[src/rtl/pipe_addsub_pkg.sv]
// Shared constants for the pipelined add/subtract unit: opcode encoding,
// default generics and the configuration legality check used at elaboration.
package pipe_addsub_pkg;

    localparam logic OP_ADD = 1'b0;
    localparam logic OP_SUB = 1'b1;

    localparam int DEF_WIDTH  = 16;
    localparam int DEF_STAGES = 2;
    localparam int DEF_TAG_W  = 4;

    function automatic bit cfg_ok(input int width, input int stages, input int tag_w);
        return (stages >= 1) && (stages <= width) && ((width % stages) == 0) && (tag_w >= 1);
    endfunction

endpackage

[src/rtl/pipe_addsub_seg.sv]
// One SEG-bit carry-chain segment of the pipelined adder; purely combinational.
module pipe_addsub_seg
    import pipe_addsub_pkg::*;
#(
    parameter int SEG = DEF_WIDTH / DEF_STAGES
) (
    input  logic [SEG-1:0] a,
    input  logic [SEG-1:0] b,
    input  logic           cin,
    output logic [SEG-1:0] sum,
    output logic           cout
);

    assign {cout, sum} = {1'b0, a} + {1'b0, b} + {{SEG{1'b0}}, cin};

endmodule

[src/rtl/pipe_addsub_n.sv]
// Pipelined add/subtract with ready/valid backpressure; one carry segment per stage.
// Optional unsigned saturation in the last stage when PIPE_ADDSUB_SAT_EN is defined.
module pipe_addsub_n
    import pipe_addsub_pkg::*;
#(
    parameter int WIDTH  = DEF_WIDTH,
    parameter int STAGES = DEF_STAGES,
    parameter int TAG_W  = DEF_TAG_W
) (
    input  logic             clk,
    input  logic             reset_n,
    input  logic             in_valid,
    output logic             in_ready,
    input  logic [WIDTH-1:0] in_a,
    input  logic [WIDTH-1:0] in_b,
    input  logic             in_cin,
    input  logic             in_op,
    input  logic             in_sat,
    input  logic [TAG_W-1:0] in_tag,
    output logic             out_valid,
    input  logic             out_ready,
    output logic [WIDTH-1:0] out_sum,
    output logic             out_carry,
    output logic             out_ovf,
    output logic [TAG_W-1:0] out_tag
);

    localparam int SEG  = WIDTH / STAGES;
    localparam int LAST = STAGES - 1;

    if (!cfg_ok(WIDTH, STAGES, TAG_W)) begin : g_cfg_err
        $error("pipe_addsub_n: illegal WIDTH/STAGES/TAG_W combination");
    end

    logic [WIDTH-1:0]  r_a   [STAGES];
    logic [WIDTH-1:0]  r_b   [STAGES];
    logic [WIDTH-1:0]  r_sum [STAGES];
    logic [TAG_W-1:0]  r_tag [STAGES];
    logic [STAGES-1:0] r_valid;
    logic [STAGES-1:0] r_carry;
    logic              r_ovf;

    // Stage inputs: index 0 comes from the ports, index k from stage register k-1.
    logic [WIDTH-1:0]  w_st_a   [STAGES];
    logic [WIDTH-1:0]  w_st_b   [STAGES];
    logic [WIDTH-1:0]  w_st_sum [STAGES];
    logic [TAG_W-1:0]  w_st_tag [STAGES];
    logic [STAGES-1:0] w_st_vld;
    logic [STAGES-1:0] w_st_cin;

    logic [SEG-1:0]    w_seg_a   [STAGES];
    logic [SEG-1:0]    w_seg_b   [STAGES];
    logic [SEG-1:0]    w_seg_sum [STAGES];
    logic [STAGES-1:0] w_seg_cout;

    logic [WIDTH-1:0]  w_nx_sum [STAGES];
    logic              w_nx_ovf;
    logic              w_advance;

`ifdef PIPE_ADDSUB_SAT_EN
    logic [STAGES-1:0] r_op;
    logic [STAGES-1:0] r_sat;
    logic [STAGES-1:0] w_st_op;
    logic [STAGES-1:0] w_st_sat;
`else
    logic w_unused_sat;
    assign w_unused_sat = in_sat;
`endif

    assign w_advance = !r_valid[LAST] || out_ready;
    assign in_ready  = w_advance;

    always_comb begin
        w_st_vld    = '0;
        w_st_cin    = '0;
        w_st_a[0]   = in_a;
        w_st_b[0]   = (in_op == OP_SUB) ? ~in_b : in_b;
        w_st_sum[0] = '0;
        w_st_tag[0] = in_tag;
        w_st_vld[0] = in_valid;
        w_st_cin[0] = in_cin ^ in_op;
`ifdef PIPE_ADDSUB_SAT_EN
        w_st_op     = '0;
        w_st_sat    = '0;
        w_st_op[0]  = in_op;
        w_st_sat[0] = in_sat;
`endif
        for (int k = 1; k < STAGES; k++) begin
            w_st_a[k]   = r_a[k-1];
            w_st_b[k]   = r_b[k-1];
            w_st_sum[k] = r_sum[k-1];
            w_st_tag[k] = r_tag[k-1];
            w_st_vld[k] = r_valid[k-1];
            w_st_cin[k] = r_carry[k-1];
`ifdef PIPE_ADDSUB_SAT_EN
            w_st_op[k]  = r_op[k-1];
            w_st_sat[k] = r_sat[k-1];
`endif
        end
        for (int k = 0; k < STAGES; k++) begin
            w_seg_a[k] = w_st_a[k][k*SEG +: SEG];
            w_seg_b[k] = w_st_b[k][k*SEG +: SEG];
        end
    end

    for (genvar g = 0; g < STAGES; g++) begin : g_seg
        pipe_addsub_seg #(.SEG(SEG)) u_seg (
            .a    (w_seg_a[g]),
            .b    (w_seg_b[g]),
            .cin  (w_st_cin[g]),
            .sum  (w_seg_sum[g]),
            .cout (w_seg_cout[g])
        );
    end

    always_comb begin
        for (int k = 0; k < STAGES; k++) begin
            w_nx_sum[k]               = w_st_sum[k];
            w_nx_sum[k][k*SEG +: SEG] = w_seg_sum[k];
        end
        // Overflow is judged on the raw sum, before any clamp below.
        w_nx_ovf = (w_st_a[LAST][WIDTH-1] == w_st_b[LAST][WIDTH-1]) &&
                   (w_nx_sum[LAST][WIDTH-1] != w_st_a[LAST][WIDTH-1]);
`ifdef PIPE_ADDSUB_SAT_EN
        if (w_st_sat[LAST]) begin
            if (w_st_op[LAST] == OP_ADD && w_seg_cout[LAST]) begin
                w_nx_sum[LAST] = '1;
            end else if (w_st_op[LAST] == OP_SUB && !w_seg_cout[LAST]) begin
                w_nx_sum[LAST] = '0;
            end
        end
`endif
    end

    always_ff @(posedge clk or negedge reset_n) begin
        if (!reset_n) begin
            r_valid <= '0;
            r_carry <= '0;
            r_ovf   <= 1'b0;
            for (int k = 0; k < STAGES; k++) begin
                r_a[k]   <= '0;
                r_b[k]   <= '0;
                r_sum[k] <= '0;
                r_tag[k] <= '0;
            end
`ifdef PIPE_ADDSUB_SAT_EN
            r_op  <= '0;
            r_sat <= '0;
`endif
        end else if (w_advance) begin
            r_valid <= w_st_vld;
            r_carry <= w_seg_cout;
            r_ovf   <= w_nx_ovf;
            for (int k = 0; k < STAGES; k++) begin
                r_a[k]   <= w_st_a[k];
                r_b[k]   <= w_st_b[k];
                r_sum[k] <= w_nx_sum[k];
                r_tag[k] <= w_st_tag[k];
            end
`ifdef PIPE_ADDSUB_SAT_EN
            r_op  <= w_st_op;
            r_sat <= w_st_sat;
`endif
        end
    end

    assign out_valid = r_valid[LAST];
    assign out_sum   = r_sum[LAST];
    assign out_carry = r_carry[LAST];
    assign out_ovf   = r_ovf;
    assign out_tag   = r_tag[LAST];

endmodule
[config.mk]
export PLATFORM = ihp-sg13g2
export DESIGN_NAME = pipe_addsub_n
export DESIGN_NICKNAME = d
export VERILOG_FILES = /design/src/rtl/pipe_addsub_pkg.sv /design/src/rtl/pipe_addsub_seg.sv /design/src/rtl/pipe_addsub_n.sv
export SDC_FILE = /design/constraint.sdc
export NUM_CORES = 1
export LEC_CHECK = 0
export ABC_AREA = 1
export BUFFER_PORTS_ARGS = -buffer_cell sg13g2_buf_2
export CAP_MARGIN = 20
export CORE_UTILIZATION = 49
export DETAILED_ROUTE_END_ITERATION = 10
export GPL_TIMING_DRIVEN = 0
export HOLD_SLACK_MARGIN = 0.12
export PLACE_DENSITY = 0.73
export SYNTH_ARGS = -nofsm -noshare
export SYNTH_HDL_FRONTEND = slang
export SYNTH_SLANG_ARGS = --single-unit
[constraint.sdc]
create_clock -name clk -period 1.25 [get_ports clk]
set_input_delay 0.125 -clock clk [delete_from_list [all_inputs] [get_ports clk]]
set_output_delay 0.125 -clock clk [all_outputs]
set_load 0.01 [all_outputs]
Word-level counts from Yosys, hierarchy flattened
Index checks and enable logic that the tools add are counted.

cells by class
  $add $sub $neg = 4
  multipliers = 0
  div/mod/pow operators = 0
  magnitude comparators = 0
  equal/unequal tests = 2
  shift operators = 0
  muxes and demuxes = 1
  bitwise gates (word level) = 2
  reduce and logical (&&, ||, !) cells = 3

operators with widths
  operator               number
  adder 8 x 8 -> 9 bit   2
  adder 9 x 1 -> 9 bit   2
  two-way mux 16 bit     1
  NOT 16 bit             1
  equality test 1 bit    1
  logical AND 1 bit      1
  logical NOT 1 bit      1
  logical OR 1 bit       1
  inequality test 1 bit  1
  bitwise XOR 1 bit      1

word-level totals
  bits in registers = 69
  latch bits = 0
  RAM bits = 0
  ROM bits = 0
  input port bits = 43
  output and inout bits = 24
  memories kept = 0

Depth between registers and ports, before layout
Gate-level depths: netlist of run 1.

  word-level depth = 4
  mapped depth = 19

Hierarchy
Synthesis of run 1 repeated with hierarchy kept, for this count alone.

unflattened totals
  cell total of the unflattened synthesis = 367
  area total of the unflattened synthesis = 5524.8 um^2

modules (own cells, without submodules)
  module           times used  cells an instance  area each (um^2)  sequential area each (um^2)
  pipe_addsub_n    1           247                4385.4            2596.4
  pipe_addsub_seg  2           60                 569.7             0.0

Least setup slack after synthesis of run 1
OpenSTA, ideal clock, no wires.

  path kind = reg2reg
  start = reg r_b[24] (netlist bit)
  end = reg r_sum, in the netlist out_sum[15]
  setup time = 0.120 ns
  arrival = 1.215 ns
  required time = 1.130 ns
  path slack = -0.085 ns
  stages on the path, launching flop included = 19
  buffers on the path = 0
  clock period less this slack = 1.335 ns
  cell sequence = dfrbpq_1 xor2_1 nand2_1 o21ai_1 nand2_1 o21ai_1 nand2_1 nand2_1 nand2_1 nand2_1 nand2_1 nand2_1 nand2_1 nand2_1 nand2_2 nand2_1 nand2b_1 nand3_1 nand2_1

on the way
  word-level cells in the longest chain between the ends = 2

ends and longest elaborated chain
  what                             line                   RTL
  start, declared                  pipe_addsub_n.sv:36    logic [WIDTH-1:0] r_b [STAGES];
  start signal, assigned by index  pipe_addsub_n.sv:156   r_b[k] <= w_st_b[k];
  adder 8 x 8 -> 9 bit             pipe_addsub_seg.sv:14  assign {cout, sum} = {1'b0, a} + {1'b0, b} + {{SEG{1'b0}}, cin};
  adder 9 x 1 -> 9 bit             pipe_addsub_seg.sv:14
  end signal, assigned by index    pipe_addsub_n.sv:157   r_sum[k] <= w_nx_sum[k];
  end, declared                    pipe_addsub_n.sv:37    logic [WIDTH-1:0] r_sum [STAGES];

No other way between the ends.
A chain may end at the register's enable or synchronous reset.

Worst setup path after layout of run 1
  start = reg r_a[24] (netlist bit)
  end = reg r_sum, in the netlist out_sum[9]

on the way
  word-level cells in the longest chain between the ends = 2

ends and longest elaborated chain
  what                             line                   RTL
  start, declared                  pipe_addsub_n.sv:35    logic [WIDTH-1:0] r_a [STAGES];
  start signal, assigned by index  pipe_addsub_n.sv:155   r_a[k] <= w_st_a[k];
  adder 8 x 8 -> 9 bit             pipe_addsub_seg.sv:14
  adder 9 x 1 -> 9 bit             pipe_addsub_seg.sv:14

No other way between the ends.

==> results of run 1 <==
## metrics by stage
stage	cells	utilization	total power, W	cell area (sq um)	hold WS (ns)
2_1_floorplan	290	-	0.00361	5000	0.222
3_3_place_gp	354	0.566	0.00397	5580	0.278
3_5_place_dp	374	0.581	0.00403	5730	0.279
4_1_cts	429	0.649	0.00477	6400	0.157
5_1_grt	437	0.657	0.00502	6480	0.170
6_report	437	0.657	0.00478	6480	0.166
## layout by cell type (no fill, tap or decap)
cell                   n
sg13g2_dfrbpq_2        2
sg13g2_a21oi_2         1
sg13g2_nand3_1         7
sg13g2_nand2b_1        2
sg13g2_nor2_2          1
sg13g2_nor2b_1         2
sg13g2_nand2_1        41
sg13g2_nand2_2        24
sg13g2_o21ai_1        24
sg13g2_xnor2_1        18
sg13g2_xor2_1         21
sg13g2_nor2_1         17
sg13g2_mux2_1         16
sg13g2_inv_1          18
sg13g2_buf_2          73
sg13g2_a21o_1          1
sg13g2_buf_16          1
sg13g2_buf_1          67
sg13g2_buf_4          13
sg13g2_nand3b_1        5
sg13g2_a21oi_1        11
sg13g2_dlygate4sd3_1  21
sg13g2_dfrbpq_1       51
## metal layers
metal,up-vias,part of all wire
Metal5,-,0
Metal3,40,0.42
Metal2,1005,0.56
Metal1,1240,-
Metal4,0,0.018
## how the worst max path moves through the flow
stage / end / slack [ns]
after floorplan: r_carry[0] / -0.05
after global placement: out_ovf / -0.17
after detailed placement: out_ovf / -0.21
after CTS: r_carry[1] / -0.19
after global routing: r_carry[1] / -0.35
final: out_sum[9] / -0.20
## flip-flops by register name (all words and copies together), names as in the netlist
name,count
r_sum,8
r_a,8
r_tag,4
r_valid,2
out_sum,16
out_ovf,1
out_tag,4
r_carry,2
r_b,8
## area by class of cell
| cell class | instances | area, sq um |
|---|---|---|
| flip-flops and latches | 53 | 2600 |
| repair buffers | 135 | 1320 |
| clock inverters | 3 | 16.3 |
| fillers | 504 | 3380 |
| multi-input cells | 191 | 2060 |
| inverters | 15 | 81.6 |
| plain buffers | 31 | 272 |
| clock buffers | 9 | 131 |
## power groups by stage
stage                     logic [W]  clock network (W)  registers (W)
after floorplan            0.000700                  0        0.00291
after global placement      0.00104                  0        0.00293
after detailed placement    0.00108                  0        0.00295
after CTS                   0.00121           0.000636        0.00292
after global routing        0.00138           0.000693        0.00295
final                       0.00124           0.000617        0.00292
## what timing repair did
item / in CTS / in global routing
cloned: 0 / 0
resized for setup: 6 / 10
pin swaps: 5 / 8
setup endpoints to repair: 32 / 27
setup buffers: 22 / 14
hold buffers: 21 / 0
hold endpoints to repair: 21 / 0
## kinds of logic (layout without fill, tap and decap cells)
kind of cell	Yosys count	after routing	share of synthesized area
compound gates	37	37	0.0693
xor+xnor	39	39	0.114
buf+inv	46	193	0.0708
flops	53	53	0.522
mux	16	16	0.0584
simple gates	99	99	0.166
## worst max-delay path, stage by stage (launching register included)
cell,delay (ns)
sg13g2_dfrbpq_2,0.20
sg13g2_xor2_1,0.12
sg13g2_nand2_1,0.07
sg13g2_o21ai_1,0.09
sg13g2_buf_1,0.11
sg13g2_buf_1,0.06
sg13g2_buf_1,0.07
sg13g2_buf_1,0.06
sg13g2_buf_1,0.07
sg13g2_buf_1,0.07
sg13g2_buf_1,0.06
sg13g2_buf_2,0.07
sg13g2_buf_2,0.07
sg13g2_buf_2,0.07
sg13g2_xnor2_1,0.08
sg13g2_a21oi_1,0.06
==> impl_metrics.yaml, run 1 <==
critical_path:
  timing.rr.end: "out_sum[9]"
  cp-startpoint: "r_a[24]"
  reg_to_reg_start: "r_a[24]"
  crit_path_start_kind: "flop"
  timing.reg2reg.worst_path_depth: 15
  crit_arrival_ns: 1.56
  cp.required_ns: 1.36
  timing.reg2reg.setup_slack_ns: -0.20
  worstSetupEndpointType: "flop"
  critPathMaxFanout: 2
  criticalPathCategory: "flop to flop"
die:
  die_height_um: 136
  die-width_um: 136
  io_pins: 67
  dieArea_sq_mm: 0.0184
  rows: 26
  taps: 0
  core_area_sq_mm: 0.00986
  floorplan.initialDensity: 0.504
timing:
  finalClockSkew_ns: 0.00531
  rsz_0062_raised_after_global_routing: "true"
  timing.final.setup_violations: 7
  slew_headroom: 0.879
  final_max_slew_viol_count: 0
  final.period_utilization: 1.16
  layout_min_cycle_time_ns: 1.45
  final_hold_viol_count: 0
  timing.fmax_mhz: 689
  fin_ws_ns: -0.202
  worst-slew-pin-transition_ns: 0.304
  max_fanout_violation_count: 0
  setup_tns_ns: -0.940
pwr:
  netSwitchingFraction: 0.225
  power.sequential.fraction: 0.611
  ir_drop_mv: 7.71
  switching_component_of_the_power_w: 0.00108
  p_leak_nw: 254
  power_density_mw_per_mm2: 738
  power.clock.fraction: 0.129
  power.combinational.fraction: 0.260
  internal_w: 0.00370
routing:
  detailroute.wirelength.metal3_um: 4080
  drt_first_iter_violations: 130
  detail_route.wirelength_um: 9680
  drt-pass1-iter-count: 4
  wl_metal4_um: 174
  route.detailed.drc: 0
  via_count: 2285
  detail_route.wirelength.metal2_um: 5420
  wire_per_inst_um: 22.1
  ant_nets: 0
  viasPerCell: 5.23
placement:
  place.detailed.hpwl_um: 7240
  placement.io_buffers: 64
  finalWeightedCongestion: 0.492
  dpl_worst_slack_ns: -0.211
logic_synthesis:
  number_of_register_bits_inferred_by_synthesis: 53
  synth-main-ff-cell: "sg13g2_dfrbpq_1"
  synth_top_area_frac: 0.522
  synthMostInstantiatedCell: "sg13g2_dfrbpq_1"
  synth_area_per_cell_sq_um: 17.1
  post_synth_inst_count: 290
  synthesis.nets: 333
  ys_seq_area_frac: 0.522
  synth_top_cell_by_area: "sg13g2_dfrbpq_1"
  synthDistinctLibCells: 20
  synth.cells.most_frequent: "53 x sg13g2_dfrbpq_1, 50 x sg13g2_nand2_1, 29 x sg13g2_buf_1"
  yosys-top-cells-area: "sg13g2_dfrbpq_1 52%, sg13g2_nand2_1 7.3%, sg13g2_xor2_1 6.1%, sg13g2_mux2_1 5.8%, sg13g2_xnor2_1 5.3%"
  warnings_synthesis: 1
  syn-cell-area_sq_mm: 0.00497
cts:
  clk-insertion-delay-late_ns: 0.23
  clk_pin_slew_ns: 0.05
  cts_htree_levels: 3
  tritoncts: "built"
  cts_max_path_buffers: 2
  clock-sinks: 53
  cell_at_the_root_of_the_clock_tree: "sg13g2_buf_4"
  cts_inserted_buffers: 9
global_routing:
  grt-busiest-layer: "Metal2"
  via_count_of_the_first_global_routing_pass: 2390
  use_metal4: 0
  gr_layer_usage_metal2: 0.191
  grt_pass1_wl_um: 15000
  grt_max_degree: 9
  gr-usage-metal3: 0.111
  grt_antenna_before_repair: 0
  globalRouteOverflowTotal: 0
  gr-usage-all-layers: 0.0732
hold_path:
  hold_depth: 5
  min_path_type: "input pin to flop"
  hold_path_end: "r_carry[0]"
  worstHoldStart: "in_a[7]"
final_layout:
  finalNetCount: 479
  post_route_cells_drive_above_1_share: 0.263
  diodes: 0
  area_growth_syn_to_layout_pct: 30.3
run_status:
  run_status: "complete, but fails checks"
  violations_in_the_final_reports: "setup timing"
job:
  max_cap_violations: 0
Power figures use the tool's default switching activity.
==> run 2: changes to the inputs <==
Settings changed: RECOVER_POWER set to 100.
==> run 2 against run 1 <==
  * The flow still finishes with violations (setup timing)
  * Flip-flop and latch count stayed put
  * Die area stayed put
  * Clock skew hardly changed
  * Count of clock-buffer cells in the layout stayed put
  * Worst setup slack worse by 0.0077 ns
  * Non-clock buffer count stayed put
  * Critical path depth stayed put
  * Critical path type unchanged
  * Largest cell class unchanged
==> impl_metrics.yaml, run 2 (same netlist as run 1, synthesis figures left out) <==
die:
  die-width_um: 136
  rows: 26
  floorplan.initialDensity: 0.504
  die_height_um: 136
  dieArea_sq_mm: 0.0184
  io_pins: 67
  core_area_sq_mm: 0.00986
  taps: 0
timing:
  finalHoldWorstSlack_ns: 0.167
  worst-slew-pin-transition_ns: 0.293
  finalClockSkew_ns: 0.00534
  fin_ws_ns: -0.209
  slew_headroom: 0.883
  rsz_0062_raised_after_global_routing: "true"
  timing.final.setup_violations: 16
  max_fanout_violation_count: 0
  final_max_slew_viol_count: 0
  timing.fmax_mhz: 685
  layout_min_cycle_time_ns: 1.46
  final_hold_viol_count: 0
  final.period_utilization: 1.17
placement:
  placement.io_buffers: 64
  dpl_worst_slack_ns: -0.211
  place.detailed.hpwl_um: 7240
  finalWeightedCongestion: 0.492
  postPlaceCellArea_sq_mm: 0.00573
final_layout:
  final_instance_area_sq_mm: 0.00643
  final_util: 0.652
  area_growth_syn_to_layout_pct: 29.2
  n_fill_cell: 514
  layout_common_cells: "94 x sg13g2_buf_1, 51 x sg13g2_dfrbpq_1, 47 x sg13g2_buf_2"
  finalNetCount: 479
  diodes: 0
  largest_register_ffs: 16
  final_common_cell: "sg13g2_buf_1"
  post_route_cells_drive_above_1_share: 0.199
run_status:
  violations_in_the_final_reports: "setup timing"
  run_status: "complete, but fails checks"
critical_path:
  cp-startpoint: "r_a[24]"
  worstSetupEndpointType: "flop"
  timing.reg2reg.setup_slack_ns: -0.21
  critPathMaxFanout: 2
  criticalPathCategory: "flop to flop"
  crit_arrival_ns: 1.57
  cp.required_ns: 1.36
  reg_to_reg_start: "r_a[24]"
  cp-endpoint: "out_sum[9]"
  timing.reg2reg.worst_path_depth: 15
  timing.rr.end: "out_sum[9]"
  crit_path_start_kind: "flop"
hold_path:
  min_path_type: "input pin to flop"
cts:
  cts_inserted_buffers: 9
  clk_pin_slew_ns: 0.05
  tritoncts: "built"
  cts_max_path_buffers: 2
  cell_at_the_root_of_the_clock_tree: "sg13g2_buf_4"
  cts_htree_levels: 3
  clk-insertion-delay-late_ns: 0.23
  clock-sinks: 53
global_routing:
  grt_max_degree: 9
  gr-usage-all-layers: 0.0732
  grt_pass1_wl_um: 15000
  grt_antenna_before_repair: 0
  via_count_of_the_first_global_routing_pass: 2390
  globalRouteOverflowTotal: 0
routing:
  viasPerCell: 5.20
  wire_per_inst_um: 22.1
  drt_first_iter_violations: 139
  drt-pass1-iter-count: 4
  ant_nets: 0
  detail_route.wirelength_um: 9640
  via_count: 2273
  route.detailed.drc: 0
job:
  max_cap_violations: 0
pwr:
  p_leak_nw: 254
  report.power.total_w: 0.00472
  ir_drop_mv: 6.32
  power_density_mw_per_mm2: 735
run 2: cell types whose count changed in the layout (fill, tap and decap cells not counted):
cell	previous run	this run
sg13g2_buf_1	67	94
sg13g2_buf_2	73	47
sg13g2_dlygate4sd1_1	0	1
sg13g2_buf_4	13	11
run 2: worst min path at each step:
stage	cells past startpoint	to	start	slack, ns
floorplan	0	out_ovf	reset_n	0.22
global placement	2	r_valid[1]	r_valid[0]	0.28
detailed placement	2	out_sum[2]	out_sum[2]	0.28
CTS	5	r_carry[0]	in_a[7]	0.16
global route	5	r_carry[0]	in_a[7]	0.17
finish	5	r_carry[0]	in_a[7]	0.17
run 2: final cells by class:
cell class / count / area, sq um / share of cell area
Sequential cell: 53 / 2600 / 0.405
Buffer: 31 / 270 / 0.0421
Inverter: 15 / 81.6 / 0.0127
Multi-Input combinational cell: 191 / 2060 / 0.320
Timing Repair Buffer: 135 / 1270 / 0.198
Clock buffer: 9 / 131 / 0.0203
Clock inverter: 3 / 16.3 / 0.00254
run 2: where the power goes:
| group | total, W | switching (W) | internal (W) |
|---|---|---|---|
| sequential | 0.00292 | 0.000137 | 0.00278 |
| combinational | 0.00119 | 0.000590 | 0.000597 |
| clock | 0.000617 | 0.000344 | 0.000273 |
run 2: critical path, cell delays in order (launching register included):
cell and delay, ns:
sg13g2_dfrbpq_2 0.20, sg13g2_xor2_1 0.12, sg13g2_nand2_1 0.07, sg13g2_o21ai_1 0.09, sg13g2_buf_1 0.11, sg13g2_buf_1 0.06, sg13g2_buf_1 0.07, sg13g2_buf_1 0.06
sg13g2_buf_1 0.07, sg13g2_buf_1 0.07, sg13g2_buf_1 0.06, sg13g2_buf_2 0.07, sg13g2_buf_2 0.07, sg13g2_buf_2 0.07, sg13g2_xnor2_1 0.08, sg13g2_a21oi_1 0.06
run 2: per-layer routing:
layer	wire length [um]	part of all wire	vias up	global-route usage
Metal5	0	0	-	0
Metal1	-	-	1239	-
Metal2	5430	0.56	995	0.191
Metal4	173	0.018	0	0
Metal3	4040	0.42	39	0.111
run 2: through the flow:
stage,cells,TNS (ns)
finish,437,-1.38
detailed placement,374,-2.98
global placement,354,-0.927
global route,437,-4.24
floorplan,290,-0.163
CTS,429,-1.03
run 2: repair_timing:
action / 4_1_cts / 5_1_grt
pin swaps: 5 / 8
setup endpoints to repair: 32 / 27
setup buffers: 22 / 14
endpoints found under the hold margin: 21 / 0
gates resized for setup: 6 / 10
hold buffers: 21 / 0
==> run 3: changes to the inputs <==
Settings changed: MAX_ROUTING_LAYER set to Metal4.
==> run 3 against run 2 <==
  * The run still ends with setup timing unresolved
  * Cell count stayed put
  * Utilization did not move
  * Fmax increased by 0.29%
  * Flip-flop and latch count stayed put
  * Critical path type unchanged
  * Critical endpoint unchanged
  * Largest cell class unchanged
==> impl_metrics.yaml, run 3 (same netlist as run 1, synthesis figures left out) <==
placement:
  dp_cells: 374
  placement.io_buffers: 64
  place.detailed.hpwl_um: 7240
  dpl_worst_slack_ns: -0.211
  finalWeightedCongestion: 0.609
die:
  taps: 0
  die-width_um: 136
  io_pins: 67
  dieArea_sq_mm: 0.0184
  core_area_sq_mm: 0.00986
  die_height_um: 136
  rows: 26
  floorplan.initialDensity: 0.504
final_layout:
  area_growth_syn_to_layout_pct: 29.2
  finalNetCount: 479
  layout.cells.non_filler: 437
  diodes: 0
  seqCellArea_sq_mm: 0.00260
  largest_register_ffs: 16
  final_common_cell: "sg13g2_buf_1"
  post_route_cells_drive_above_1_share: 0.199
  layout_common_cells: "94 x sg13g2_buf_1, 51 x sg13g2_dfrbpq_1, 47 x sg13g2_buf_2"
  area_of_combinational_cells_with_multiple_inputs_sq_mm: 0.00206
  n_fill_cell: 515
routing:
  ant_nets: 0
  wire_per_inst_um: 22.0
  detail_route.wirelength_um: 9630
  detail_route.wirelength.metal2_um: 5370
  viasPerCell: 5.24
  drt_first_iter_violations: 100
  route.detailed.drc: 0
  drt-pass1-iter-count: 4
  wl_metal4_um: 185
  via_count: 2288
  detailroute.wirelength.metal3_um: 4070
timing:
  layout_min_cycle_time_ns: 1.46
  setup_tns_ns: -1.32
  final.period_utilization: 1.16
  timing.final.setup_violations: 16
  finalClockSkew_ns: 0.00517
  timing.fmax_mhz: 687
  final_hold_viol_count: 0
  max_fanout_violation_count: 0
  fin_ws_ns: -0.205
  slew_headroom: 0.882
  rsz_0062_raised_after_global_routing: "true"
  worst-slew-pin-transition_ns: 0.297
  final_max_slew_viol_count: 0
global_routing:
  grt_antenna_before_repair: 0
  globalRouteOverflowTotal: 0
  grt_pass1_wl_um: 15000
  via_count_of_the_first_global_routing_pass: 2406
  grt_max_degree: 9
  gr-usage-all-layers: 0.102
critical_path:
  crit_path_max_incr_delay_ns: 0.20
  cp_top_family: "buffers and inverters"
  crit_arrival_ns: 1.57
  crit_path_start_kind: "flop"
  criticalPathCategory: "flop to flop"
  critical_path_cell_sequence: "xor2_1, nand2_1, o21ai_1, buf_1, buf_1, buf_1, buf_1, buf_1, buf_1, buf_1, buf_2, buf_2, buf_2, xnor2_1, a21oi_1"
  crit_slowest_cell: "sg13g2_dfrbpq_2"
  critPathMaxFanout: 2
  worstPathBufferInverterCount: 10
  cp.required_ns: 1.36
  worstSetupEndpointType: "flop"
  crit_top_cell: "sg13g2_buf_1"
cts:
  clk-insertion-delay-late_ns: 0.23
  cts_htree_levels: 3
  tritoncts: "built"
  clock-sinks: 53
  clk_pin_slew_ns: 0.05
  cell_at_the_root_of_the_clock_tree: "sg13g2_buf_4"
  cts_inserted_buffers: 9
  cts_max_path_buffers: 2
run_status:
  run_status: "complete, but fails checks"
  violations_in_the_final_reports: "setup timing"
pwr:
  p_leak_nw: 254
  report.power.total_w: 0.00472
  power_density_mw_per_mm2: 735
  ir_drop_mv: 6.31
hold_path:
  min_path_type: "input pin to flop"
job:
  max_cap_violations: 0
==> run 3: cell counts in the layout (fill, tap and decap cells not counted) <==
Identical to the previous run, type by type.
==> run 3: layout make-up <==
cell class	instances	area share
sequential	53	0.405
inverter	15	0.0127
clock buffer	9	0.0203
clock inverter	3	0.00254
multi-input combinational	191	0.320
timing repair buffer	135	0.198
buffer	31	0.0421
==> run 3: per-layer routing <==
layer   GRT usage  vias up  part of all wire
Metal5          -        -                 0
Metal4          0        0             0.019
Metal3      0.111       39              0.42
Metal2      0.191     1010              0.56
Metal1          -     1239                 -
==> run 3: path summary, 6_finish.rpt <==
check	slack, ns	startpoint	cells past startpoint	endpoint
min in group asynchronous	0.38	reset_n	3	r_b[27]
max reg2reg	-0.21	r_a[24]	15	out_sum[9]
max	-0.21	r_a[24]	15	out_sum[9]
max in group asynchronous	0.73	reset_n	3	r_valid[1]
min	0.17	in_a[7]	5	r_carry[0]
min reg2reg	0.30	out_sum[1]	2	out_sum[1]
==> run 3: per-stage QoR <==
step                      utilization  instance area, sq um  hold WS [ns]
final                           0.652                  6430         0.169
after floorplan                     -                  5000         0.222
after CTS                       0.649                  6400         0.157
after detailed placement        0.581                  5730         0.279
after global placement          0.566                  5580         0.278
after global routing            0.652                  6430         0.170
==> run 3: worst register-to-register path, stage delays in order, from the launching register on <==
cell and delay (ns):
sg13g2_dfrbpq_2 0.20, sg13g2_xor2_1 0.13, sg13g2_nand2_1 0.07, sg13g2_o21ai_1 0.09, sg13g2_buf_1 0.11, sg13g2_buf_1 0.06
sg13g2_buf_1 0.07, sg13g2_buf_1 0.06, sg13g2_buf_1 0.07, sg13g2_buf_1 0.07, sg13g2_buf_1 0.06, sg13g2_buf_2 0.07
sg13g2_buf_2 0.07, sg13g2_buf_2 0.07, sg13g2_xnor2_1 0.08, sg13g2_a21oi_1 0.06
==> run 3: timing repair <==
| action | in CTS | in global routing |
|---|---|---|
| cloned | 0 | 0 |
| setup endpoints to repair | 32 | 29 |
| setup buffers | 22 | 14 |
| gates resized for setup | 6 | 11 |
| endpoints found under the hold margin | 21 | 0 |
| pin swaps | 5 | 8 |
| hold buffers | 21 | 0 |
==> run 3: report_power, final <==
part / total, W / internal, W / switching [W]
Sequential: 0.00292 / 0.00278 / 0.000138
Combinational: 0.00119 / 0.000597 / 0.000588
Clock: 0.000619 / 0.000273 / 0.000346
Total: 0.00472 / 0.00365 / 0.00107
